File: src/rtl/mem_bus_arbiter.sv
// Serialises a core's data access and instruction fetch onto one req/ack memory bus.
// Optional single-entry fetch buffer enabled by defining MEM_ARB_FETCH_BUFFER_EN.
module mem_bus_arbiter #(
  parameter int ADDR_W = 32,
  parameter int DATA_W = 32,
  parameter int SEL_W  = 4
) (
  input  logic              clk,
  input  logic              rst,
  input  logic              stall_in,
  output logic              core_stall,
  input  logic [SEL_W-1:0]  rom_write_en,
  input  logic [ADDR_W-1:0] rom_addr,
  input  logic [DATA_W-1:0] rom_write_data,
  output logic [DATA_W-1:0] rom_read_data,
  input  logic              ram_en,
  input  logic [SEL_W-1:0]  ram_write_en,
  input  logic [ADDR_W-1:0] ram_addr,
  input  logic [DATA_W-1:0] ram_write_data,
  output logic [DATA_W-1:0] ram_read_data,
  output logic              mem_req,
  output logic [SEL_W-1:0]  mem_we,
  output logic [ADDR_W-1:0] mem_addr,
  output logic [DATA_W-1:0] mem_wdata,
  input  logic [DATA_W-1:0] mem_rdata,
  input  logic              mem_ack
);

  typedef enum logic [1:0] {
    IDLE  = 2'd0,
    D_ACC = 2'd1,
    I_ACC = 2'd2,
    DONE  = 2'd3
  } state_t;

  state_t state;

  logic [ADDR_W-1:0] rom_addr_q;
  logic [SEL_W-1:0]  ram_we_q;
  logic [ADDR_W-1:0] ram_addr_q;
  logic [DATA_W-1:0] ram_wdata_q;

  // The fetch port is read-only; its write side is intentionally discarded.
  logic unused_rom_write;
  assign unused_rom_write = &{1'b0, rom_write_en, rom_write_data};

  logic              idle_hit;
  logic              dacc_hit;
  logic [DATA_W-1:0] fb_rdata;

`ifdef MEM_ARB_FETCH_BUFFER_EN
  logic              fb_valid;
  logic [ADDR_W-3:0] fb_addr;
  logic [DATA_W-1:0] fb_data;
  logic              store_kill;

  // A store to the buffered word invalidates it before this transaction's fetch lookup.
  assign store_kill = (ram_we_q != '0) && (ram_addr_q[ADDR_W-1:2] == fb_addr);
  assign idle_hit   = fb_valid && (rom_addr[ADDR_W-1:2] == fb_addr);
  assign dacc_hit   = fb_valid && !store_kill && (rom_addr_q[ADDR_W-1:2] == fb_addr);
  assign fb_rdata   = fb_data;
`else
  assign idle_hit   = 1'b0;
  assign dacc_hit   = 1'b0;
  assign fb_rdata   = '0;
`endif

  assign core_stall = stall_in | (state != DONE);

  always_ff @(posedge clk or negedge rst) begin
    if (!rst) begin
      state         <= IDLE;
      mem_req       <= 1'b0;
      mem_we        <= '0;
      mem_addr      <= '0;
      mem_wdata     <= '0;
      rom_read_data <= '0;
      ram_read_data <= '0;
      rom_addr_q    <= '0;
      ram_we_q      <= '0;
      ram_addr_q    <= '0;
      ram_wdata_q   <= '0;
`ifdef MEM_ARB_FETCH_BUFFER_EN
      fb_valid      <= 1'b0;
      fb_addr       <= '0;
      fb_data       <= '0;
`endif
    end else begin
      case (state)
        IDLE: begin
          if (!stall_in) begin
            rom_addr_q  <= rom_addr;
            ram_we_q    <= ram_write_en;
            ram_addr_q  <= ram_addr;
            ram_wdata_q <= ram_write_data;
            if (ram_en) begin
              state <= D_ACC;
            end else if (idle_hit) begin
              rom_read_data <= fb_rdata;
              state         <= DONE;
            end else begin
              state <= I_ACC;
            end
          end
        end

        // Each access state enters with mem_req low and raises it one cycle later,
        // which guarantees an idle bus cycle between consecutive requests.
        D_ACC: begin
          if (!mem_req) begin
            mem_req   <= 1'b1;
            mem_addr  <= ram_addr_q;
            mem_we    <= ram_we_q;
            mem_wdata <= ram_wdata_q;
          end else if (mem_ack) begin
            mem_req   <= 1'b0;
            mem_we    <= '0;
            mem_wdata <= '0;
            if (mem_we == '0) begin
              ram_read_data <= mem_rdata;
            end
`ifdef MEM_ARB_FETCH_BUFFER_EN
            if (store_kill) begin
              fb_valid <= 1'b0;
            end
`endif
            if (dacc_hit) begin
              rom_read_data <= fb_rdata;
              state         <= DONE;
            end else begin
              state <= I_ACC;
            end
          end
        end

        I_ACC: begin
          if (!mem_req) begin
            mem_req   <= 1'b1;
            mem_addr  <= rom_addr_q;
            mem_we    <= '0;
            mem_wdata <= '0;
          end else if (mem_ack) begin
            mem_req       <= 1'b0;
            rom_read_data <= mem_rdata;
`ifdef MEM_ARB_FETCH_BUFFER_EN
            fb_valid      <= 1'b1;
            fb_addr       <= rom_addr_q[ADDR_W-1:2];
            fb_data       <= mem_rdata;
`endif
            state         <= DONE;
          end
        end

        DONE: begin
          state <= IDLE;
        end

        default: begin
          state <= IDLE;
        end
      endcase
    end
  end

endmodule

File: config.mk
export PLATFORM = asap7
export DESIGN_NAME = mem_bus_arbiter
export DESIGN_NICKNAME = d
export VERILOG_FILES = /design/src/rtl/mem_bus_arbiter.sv
export SDC_FILE = /design/constraint.sdc
export NUM_CORES = 1
export LEC_CHECK = 0
export ABC_AREA = 1
export BUFFER_PORTS_ARGS = -buffer_cell BUFx2_ASAP7_75t_R
export CORE_UTILIZATION = 47
export CORNER = BC
export CTS_CLUSTER_SIZE = 25
export DETAILED_ROUTE_END_ITERATION = 6
export PLACE_DENSITY = 0.77
export SLEW_MARGIN = 20
export SYNTH_ARGS = -nofsm -noshare
export SYNTH_HDL_FRONTEND = slang
export SYNTH_SLANG_ARGS = --single-unit
File: constraint.sdc
# times in ps, capacitances in fF
create_clock -name clk -period 374 [get_ports clk]
set_clock_uncertainty 20 [all_clocks]
set_input_delay 18.7 -clock clk [delete_from_list [all_inputs] [get_ports clk]]
set_output_delay 18.7 -clock clk [all_outputs]
set_load 0.5 [all_outputs]
* Yosys cells after proc, flatten, opt, wreduce, memory -nomap -nowiden
Index checks and enable logic that the tools add are counted.
** Word-level totals
- Word-level logic and storage cells :: 55
- Flip-flop bits (word level) :: 235
- Input port bits :: 173
** Cells by class
- Bitwise gates (word level) :: 2
- Equal/unequal tests :: 12
- Reductions and logical operators :: 10
- Mux-type cells :: 20
** Operators by type and width (count)
- 32-bit two-way mux :: 5
- 32-bit one-hot mux with 2 select lines :: 2
- 2-bit inequality test, second input constant :: 8
- 2-bit two-way mux :: 6
- 4-bit two-way mux :: 3
- 3-bit AND reduction :: 3
- 2-bit one-hot mux with 4 select lines :: 1
- 4-bit one-hot mux with 2 select lines :: 1
- 5-bit AND reduction :: 1
- 2-bit == test, second input constant :: 2
- 4-bit logical NOT :: 1
- 4-bit AND reduction :: 1
- 3-bit inequality test, second input constant :: 1
- 2-bit by 1-bit == test with 1-bit output, second input constant :: 1
- 2-bit logical NOT :: 1
- 1-bit two-way mux :: 2
- 2-bit AND reduction :: 1
- 2-bit nonzero test :: 1
- 2-bit OR reduction :: 1
- 1-bit NOT :: 1
- 1-bit OR :: 1

* Longest topological paths before layout
Gate-level depths: netlist of the first run.
- Depth after elaboration :: 3
- Gate-level depth with buffers :: 7
- Depth with buffers taken out :: 5

* Worst setup path before layout of the first run
Ideal clock, no wire load.
- Path kind :: register to register
- Start :: register state[1]
- End :: register mem_addr[10]
- Stages on the path, launching flop included :: 8
- Required time :: 338.9 ps
- Path slack :: 185.3 ps
- Data arrival time :: 153.7 ps
- Cells stage by stage :: DFFASRHQNx1 > BUFx3 > INVx1 > NAND2x1 > AO21x1 > BUFx3 > BUFx4f > OAI21x1
** On the way
- Word-level cells in the longest chain between the ends :: 3
- Elaborated cells between the ends (all ways) :: 7
- Those cells by class :: 4 x eq/ne; 1 x mux; 2 x reduce/logical
** Ends and longest elaborated chain
- start: declaration :: RTL line 36 : state_t state;
- start signal: assignment :: RTL line 72 : state <= IDLE;
- start signal: assignment :: RTL line 97 : state <= D_ACC;
- start signal: assignment :: RTL line 100 : state <= DONE;
- 2-bit by 1-bit == test with 1-bit output or 2-bit == test (tied branches) :: RTL line 89 : case (state)
- 2-bit inequality test (no line) or 2-bit nonzero test (tied branches)
- 3-bit AND reduction (no line)
- end signal: assignment :: RTL line 112 : mem_addr <= ram_addr_q;
- end signal: assignment :: RTL line 139 : mem_addr <= rom_addr_q;
- end: declaration :: RTL line 23 : output logic [ADDR_W-1:0] mem_addr,
Several ways; a longest one is shown, not always the timed one.
A chain may end at the register's enable or synchronous reset.

* Worst setup path in the final report of the first run
- Start :: register mem_req
- End :: output mem_req
** RTL lines
- start: declaration :: RTL line 21 : output logic mem_req,
- start signal: assignment :: RTL line 73 : mem_req <= 1'b0;
- start signal: assignment :: RTL line 111 : mem_req <= 1'b1;
- start signal: assignment :: RTL line 116 : mem_req <= 1'b0;
No word-level cell between the ends.

==> results.ini, run 1 <==
[timing]
fmax_mhz = 3230
drv_slew = 0
finalHoldViolations = 39
setup_viol = 0
whs_ps = -32.9
finalSetupTns_ps = 0
post-route-min-period_ps = 310
tightestPinTransition_ps = 172
grt_setup_unrepaired = no
period_share_pct = 82.8
maxSlewHeadroom_pct = 46.4

[min_path]
hp-start = ram_en
min_path_type = in -> reg

[final_layout]
post-route-util_pct = 74.3
layout-drive-gt1-share_pct = 50.6
final_cell_mix = BUFx2, NOR2x1, DFFASRHQNx1, TIEHIx1, NAND2x1
areaGrowthSynthToFinish_pct = 55.8
nets = 2626
n_antenna_cell = 0
seq_area_sq_um = 89.1
multi_input_area_sq_um = 71.4
final_cells = 2610
final_common_cell = BUFx2
fillers = 1379

[power_and_ir_drop]
switchingPower_mw = 2.24
swShare_pct = 40.0
p_per_area_mw_per_mm2 = 20900
p_seq_share_pct = 33.3
power.leakage_nw = 137
clkPwrFrac_pct = 13.8
vdd_drop_max_uv = 9000
comb_power_share_pct = 52.9
p_int_mw = 3.36

[yosys]
ys.flop_type = DFFASRHQNx1
yosysUniqueCellTypes = 21
synthCells = 1170
synthArstFlopShare_pct = 100
netlist_area_sq_um = 172
ys_seq_area_share_pct = 51.7
synth.avg_cell_area_sq_um = 0.147
ys_ff_latch = 235
yosysWarnings = 1

[status]
violations = negative hold slack
status = finished with violations

[worst_setup_path]
crit_fanout = 54
arrival_ps = 271
r2r_start = state[1]
crit_type = reg -> out
crit_path_start = mem_req
start_kind = register
endpoint_kind = output pin
crit_required_ps = 335

[cts]
clk_pin_slew_ps = 12
htreeDepth = 1
cts_setup_buffers = 0
cts_tree = built
clkSinkCount = 235
cts_root_buf = BUFx4
clock_latency_ps = 75
cts_buffers = 27
clockBufferDepth = 3
cts.repair.resized = 0

[grt]
grt-ovfl-total = 0
grt_util_all_layers_pct = 10.9
grt_first_pass_wirelength_mm = 6.45
grt_pass1_vias = 12800
grt_start_max_net_pins = 122

[floorplan]
die_x_microns = 21.1
core_sq_um = 361
die_area_sq_um = 447
die_y_microns = 21.1
fp-row-count = 70
pin_count = 307
start_util_pct = 47.7

[route]
remaining_drc_errors = 0
wl_m4_microns = 652
routed-wl-m3_mm = 2.71
ant_nets = 0
vias = 16000
routed_wl_mm = 5.12
drt-m2-wl_mm = 1.54
wire_per_inst_microns = 1.96
drtIter0Drc = 266
routed_via_density = 6.12
firstDrtPassIters = 6

[place]
io_buffers = 270
place_inst = 1762
dp_hpwl_mm = 2.55
globalplace.congestion = 0.556

[run]
maxCapViolCount = 0

[cell families after synthesis]
| logic type | count (synthesis) | share of synthesized area, % |
|---|---|---|
| flops | 235 | 51.7 |
| simple gates | 553 | 29.9 |
| xor+xnor | 1 | 0.0931 |
| other cells | 1 | 0.0254 |
| buf+inv | 210 | 6.85 |
| compound gates | 170 | 11.5 |
[power groups by stage]
stage / Combinational (mW) / Clock, mW / Sequential [mW]
6_report: 2.96 / 0.771 / 1.87
2_1_floorplan: 1.90 / 0 / 1.83
3_5_place_dp: 2.34 / 0 / 1.87
5_1_grt: 3.08 / 0.805 / 1.88
3_3_place_gp: 2.31 / 0 / 1.86
4_1_cts: 2.66 / 0.773 / 1.85
[final cells by class]
type / instances / share of cell area, %
Inverter: 137 / 2.24
Tap cell: 140 / 1.52
Clock inverter: 2 / 0.0543
Tie cell: 235 / 3.83
Multi-Input combinational cell: 724 / 26.6
Sequential cell: 235 / 33.2
Clock buffer: 44 / 2.43
Timing Repair Buffer: 1093 / 30.1
[critical path, cell delays in order, from the launching register on]
cell and delay (ps):
DFFASRHQNx1 47, INVx2 39, BUFx3 56, BUFx2 30
[what timing repair did]
action                                  in CTS  in global routing
hold buffers                               364                436
endpoints found under the hold margin      283                361
endpoints found under the setup margin       0                  0
[flip-flops by register name (all words and copies together) (netlist names)]
| signal | count |
|---|---|
| mem_addr | 32 |
| mem_req | 1 |
| ram_we_q | 4 |
| rom_addr_q | 32 |
| ram_read_data | 32 |
| ram_addr_q | 32 |
| mem_we | 4 |
| rom_read_data | 32 |
| state | 2 |
| ram_wdata_q | 32 |
| mem_wdata | 32 |
[cell usage after synthesis (6+ instances only)]
cell type | instances | area, sq um
AND2x2 | 102 | 8.92
AOI21x1 | 32 | 3.73
BUFx2 | 53 | 3.86
BUFx3 | 14 | 1.22
BUFx4f | 6 | 0.700
DFFASRHQNx1 | 235 | 89.1
INVx1 | 135 | 5.90
NAND2x1 | 139 | 12.2
NAND3x1 | 33 | 5.29
NOR2x1 | 237 | 20.7
OAI21x1 | 135 | 15.7
OR4x1 | 36 | 3.67
[routing by layer]
metal	vias to the layer above	track usage, %	part of all wire (%)
M3	1365	23.0	53
M2	8463	24.4	30
M7	-	0	0
M4	226	3.12	13
M1	5921	-	-
M6	0	0	0
M5	0	2.97	4.0
[worst paths after layout]
path	slack, ps	depth (start not counted)	to
worst max-delay path	64	3	mem_req
worst min-delay path	-33	5	state[0]
worst max register to register	81	6	ram_read_data[6]
worst min register to register	18	1	mem_wdata[31]
max in group asynchronous	149	12	rom_addr_q[1]
min in group asynchronous	13	9	mem_wdata[19]
[through the flow]
stage          power [mW]  cell area (sq um)  setup slack (ps)
3_3_place_gp         4.18                203              93.8
3_5_place_dp         4.21                203              90.6
6_report             5.60                268              64.2
5_1_grt              5.77                268              48.4
2_1_floorplan        3.72                183               185
4_1_cts              5.28                236              53.3
Power figures use the tool's default switching activity.
==> run 2: changes to the inputs <==
Settings changed: ABC_AREA 1 to 0, PLACE_DENSITY 0.77 to 0.81.
Clock period 374 ps to 270 ps, I/O delays scaled along.
==> run 2 against run 1 <==
The flow still finishes with violations (negative hold slack); via count fell by 6.4%; sequential share of layout area grew 3.5 points; sequential cell count is the same; highest routed layer is now M7.
==> results.ini, run 2 <==
[floorplan]
start_util_pct = 47.8
die_y_microns = 20.1
die_area_sq_um = 402
fp-row-count = 66
die_x_microns = 20.1
core_sq_um = 320
pin_count = 307

[grt]
grtUsagem3_pct = 24.2
grt-ovfl-total = 0
grt_pass1_vias = 12200
grt_util_all_layers_pct = 11.5
use_m2_pct = 25.0
grtUsagem4_pct = 3.25
top_usage_layer = M2
grt_first_pass_wirelength_mm = 6.12
grt_start_max_net_pins = 68

[route]
vias = 14900
routed_via_density = 6.47
ant_nets = 0
firstDrtPassIters = 4
routed_wl_mm = 4.95
wire_per_inst_microns = 2.14
remaining_drc_errors = 0
drtIter0Drc = 375

[yosys]
synth_most_common_cell = DFFASRHQNx1
synth.avg_cell_area_sq_um = 0.159
synth_top_area_share_pct = 58.1
synthTopCellsByCount = DFFASRHQNx1, AO21x1, INVx1
ys_ff_latch = 235
ys.flop_type = DFFASRHQNx1
synthArstFlopShare_pct = 100
synth_top_area_cell = DFFASRHQNx1
ys_seq_area_share_pct = 58.1
synthCells = 964
synth_top_cells_by_area = DFFASRHQNx1, AO21x1, NOR2x1
yosysUniqueCellTypes = 25
netlist_area_sq_um = 153
yosysWarnings = 1

[power_and_ir_drop]
p_per_area_mw_per_mm2 = 29800
total_power_mw = 7.23
swShare_pct = 36.0
p_seq_share_pct = 35.7
clkPwrFrac_pct = 15.9
comb_power_share_pct = 48.4
switchingPower_mw = 2.61
p_int_mw = 4.63
vdd_drop_max_uv = 8950
power.leakage_nw = 111

[status]
status = finished with violations
violations = negative hold slack

[timing]
fin_ws_ps = 5.28
fmax_mhz = 3780
setup_viol = 0
post-route-min-period_ps = 265
finalHoldViolations = 55
whs_ps = -42.8
tightestPinTransition_ps = 170
maxSlewHeadroom_pct = 47.0
drv_slew = 0
period_share_pct = 98.0

[run]
maxCapViolCount = 0

[cts]
clkSinkCount = 235
cts_root_buf = BUFx4
cts_buffers = 27
clock_latency_ps = 73
clockBufferDepth = 3
cts.repair.resized = 0
cts_tree = built
clk_pin_slew_ps = 13
htreeDepth = 1

[place]
dp_hpwl_mm = 2.35
dp_slack_ps = 43.7
place_inst = 1554
io_buffers = 270
globalplace.congestion = 0.576

[worst_setup_path]
start_kind = register
reg2reg_to = rom_addr_q[5]
endpoint = mem_req
crit_required_ps = 237
r2r_start = state[1]
critical-path-max-stage-delay_ps = 64
endpoint_kind = output pin
cp_cell_sequence = INVx4 > BUFx3 > BUFx2
cp.depth = 3
ff2ff_setup_slack_ps = 11
cpMaxStageDelayCell = DFFASRHQNx1
crit_family = buffers and inverters
crit_type = reg -> out
arrival_ps = 231
crit_path_start = mem_req
crit_fanout = 35
rr_worst_depth = 6
cp.buffers_inverters = 3

[min_path]
min_path_type = in -> reg

[final_layout]
layout-drive-gt1-share_pct = 50.4
final_common_cell = BUFx2
areaGrowthSynthToFinish_pct = 58.5
final_cell_mix = BUFx2, DFFASRHQNx1, TIEHIx1
final_cells = 2311
n_antenna_cell = 0
nets = 2333

-- run 2: cell count changes after synthesis, moves of 13 or more --
cell	change
AND2x2	-102
AND3x1	+33
AO21x1	+164
AOI211x1	+32
BUFx2	-13
NAND2x1	-106
NAND3x1	-33
NOR2x1	-136
OA21x2	+34
OAI21x1	-99
-- run 2: stage by stage --
stage	utilization [%]	TNS, ps	instance area [sq um]
2_1_floorplan	-	0	163
5_1_grt	75.8	-0.200	243
3_5_place_dp	57.3	0	184
3_3_place_gp	57.3	0	184
6_report	75.8	0	243
4_1_cts	67.0	0	215
-- run 2: how the worst min path moves through the flow --
| stage | startpoint | endpoint | slack [ps] | cells past startpoint |
|---|---|---|---|---|
| 4_1_cts | mem_rdata[24] | rom_read_data[24] | -68 | 2 |
| 2_1_floorplan | rst | mem_addr[0] | -23 | 0 |
| 3_3_place_gp | rst | mem_addr[23] | -2 | 1 |
| 3_5_place_dp | rst | ram_addr_q[23] | -2 | 1 |
| 6_report | rom_addr[6] | rom_addr_q[6] | -43 | 4 |
| 5_1_grt | rom_addr[6] | rom_addr_q[6] | -47 | 4 |
-- run 2: repair_timing --
| item | in CTS | in global routing |
|---|---|---|
| hold endpoints to repair | 416 | 166 |
| setup buffers | 0 | 0 |
| hold buffers | 323 | 386 |
-- run 2: layout make-up --
class | count | area [sq um]
clock buffers | 47 | 7.16
clock inverters | 1 | 0.321
fillers | 1118 | 77.5
inverters | 138 | 6.11
multi-input cells | 517 | 51.5
flip-flops and latches | 235 | 89.1
well taps | 132 | 3.85
tie cells | 235 | 10.3
repair buffers | 1006 | 74.6
-- run 2: cell families (layout without fill, tap and decap cells) --
| logic type | Yosys count | in the layout | synth area share (%) |
|---|---|---|---|
| buffers and inverters | 211 | 1192 | 8.27 |
| DFF | 235 | 235 | 58.1 |
| other | 1 | 235 | 0.0285 |
| AOI/OAI and AO/OA | 304 | 304 | 20.9 |
| and+or+nand+nor | 212 | 212 | 12.6 |
| xor gates and xnor gates | 1 | 1 | 0.105 |
-- run 2: routing by layer --
metal / vias to the layer above / wire (microns) / share of wire (%)
M7: - / 4 / 0.081
M4: 240 / 650 / 13
M5: 2 / 263 / 5.3
M6: 2 / 0 / 0
M3: 1504 / 2660 / 54
M1: 5306 / - / -
M2: 7893 / 1370 / 28
-- run 2: power groups by stage --
stage	logic [mW]	registers [mW]	clock network (mW)
final	3.50	2.58	1.15
after global routing	3.62	2.61	1.19
after CTS	3.06	2.55	1.14
after detailed placement	2.62	2.57	0
after global placement	2.58	2.56	0
after floorplan	2.10	2.51	0
-- run 2: worst min-delay path: stages --
cell and delay [ps]:
BUFx2 11, BUFx2 12, BUFx2 12, AO21x1 15
==> run 3: changes to the inputs <==
Settings changed: CORE_MARGIN from default to 2.5.
==> run 3 against run 2 <==
The flow still finishes with violations (negative hold slack); register-to-register slack hardly changed; fmax is 2.0% higher; power hardly changed; sequential cell count stayed put; via count is 3.2% higher; global-route usage is 1.7 points lower.
==> results.ini, run 3 (same netlist as run 2, synthesis figures left out) <==
[final_layout]
layout-drive-gt1-share_pct = 50.8
n_antenna_cell = 0
final_common_cell = BUFx2
fillers = 1077
nets = 2349
fin_area_sq_um = 245
areaGrowthSynthToFinish_pct = 59.6
final_cell_mix = BUFx2, DFFASRHQNx1, TIEHIx1

[status]
status = finished with violations
violations = negative hold slack

[floorplan]
pin_count = 307
die_y_microns = 23.1
start_util_pct = 47.8
fp-row-count = 66
core_sq_um = 320
die_x_microns = 23.1
die_area_sq_um = 532

[power_and_ir_drop]
p_seq_share_pct = 35.9
p_per_area_mw_per_mm2 = 29600
swShare_pct = 36.7
vdd_drop_max_uv = 7800
power.leakage_nw = 113
p_int_mw = 4.58
comb_power_share_pct = 47.5
switchingPower_mw = 2.65
clkPwrFrac_pct = 16.6

[route]
wire_per_inst_microns = 2.48
vias = 15400
routed_wl_mm = 5.77
firstDrtPassIters = 4
ant_nets = 0
remaining_drc_errors = 0
routed_via_density = 6.62
drtIter0Drc = 413

[timing]
finalSetupTns_ps = 0
setup_viol = 0
tightestPinTransition_ps = 204
finalHoldViolations = 38
fmax_mhz = 3850
whs_ps = -36.0
period_share_pct = 96.1
post-route-min-period_ps = 259
drv_slew = 0
maxSlewHeadroom_pct = 36.3
grt_setup_unrepaired = no

[grt]
grt-ovfl-total = 0
grt_pass1_vias = 11800
grt_first_pass_wirelength_mm = 6.71
grt_start_max_net_pins = 64
grt_util_all_layers_pct = 9.77

[place]
globalplace.congestion = 0.579
io_buffers = 270
dp_hpwl_mm = 2.81
dpl_cell_area_sq_um = 185

[run]
maxCapViolCount = 0

[worst_setup_path]
cpMaxStageDelayCell = DFFASRHQNx1
crit_type = reg -> reg
arrival_ps = 294
ff2ff_setup_slack_ps = 11
start_kind = register
cp_common_cell = BUFx6f
critical-path-max-stage-delay_ps = 64
crit_required_ps = 305
crit_family = buffers and inverters
endpoint_kind = register
cp.buffers_inverters = 3
cp_cell_sequence = INVx4 > BUFx6f > AO21x1 > OAI22x1 > BUFx6f > OAI21x1
crit_fanout = 36

[cts]
cts_root_buf = BUFx4
cts.repair.resized = 0
htreeDepth = 1
clockBufferDepth = 3
cts_buffers = 27
clkSinkCount = 235
clk_pin_slew_ps = 13
cts_tree = built
clock_latency_ps = 75
cts_setup_buffers = 0

[min_path]
min_path_type = in -> reg

## run 3: cell count changes in the layout (fill, tap and decap cells not counted)
cell	previous run	this run
BUFx3	13	21
INVx3	1	2
BUFx6f	14	17
BUFx2	988	990
BUFx8	31	36
CKINVDCx5p33	1	0
BUFx12	3	2
## run 3: stage by stage
stage | instances | hold WS [ps] | power, mW | worst slack (ps) | utilization (%)
floorplan | 1198 | -23.4 | 4.61 | 75.2 | -
global placement | 1565 | 8.31 | 5.20 | 37.9 | 57.7
detailed placement | 1565 | 8.47 | 5.24 | 36.2 | 57.7
CTS | 1939 | -67.8 | 6.82 | 28.5 | 67.5
global route | 2328 | -39.2 | 7.41 | 8.38 | 76.3
finish | 2328 | -36.0 | 7.23 | 10.6 | 76.3
## run 3: tightest hold or removal path, stage by stage
cell and delay (ps):
BUFx2 14, INVx1 5, AO21x1 13, OA21x2 11, BUFx2 12
## run 3: worst paths after layout
check	startpoint	end	depth (start not counted)
setup / recovery	mem_req	mem_wdata[7]	6
hold / removal	stall_in	state[0]	5
setup reg to reg	mem_req	mem_wdata[7]	6
hold reg to reg	mem_wdata[19]	mem_wdata[19]	1
max in group asynchronous	rst	ram_read_data[28]	7
min in group asynchronous	rst	mem_addr[22]	6
## run 3: cell type report
type                    instances  area, sq um  share of cell area [%]
well taps                     132         3.85                    1.57
flip-flops and latches        235         89.1                    36.4
clock buffers                  48         7.58                    3.10
inverters                     138         6.11                    2.50
tie cells                     235         10.3                    4.20
multi-input cells             517         51.5                    21.1
repair buffers               1022         76.1                    31.1
clock inverters                 1       0.0729                  0.0298
## run 3: layer usage
layer,up-vias,GRT usage [%],wire (microns)
M4,258,3.85,898
M1,5339,-,-
M7,-,0,3
M5,4,3.11,338
M3,1756,19.9,2970
M6,2,0,6
M2,8063,20.8,1550
## run 3: power groups by stage
| stage | Clock [mW] | Sequential [mW] | Combinational [mW] |
|---|---|---|---|
| floorplan | 0 | 2.51 | 2.10 |
| global placement | 0 | 2.56 | 2.64 |
| detailed placement | 0 | 2.57 | 2.67 |
| CTS | 1.18 | 2.55 | 3.09 |
| global route | 1.23 | 2.62 | 3.56 |
| finish | 1.20 | 2.60 | 3.44 |
## run 3: timing repair
action | CTS | global route
hold buffers | 325 | 389
setup endpoints to repair | 0 | 0
endpoints found under the hold margin | 405 | 257
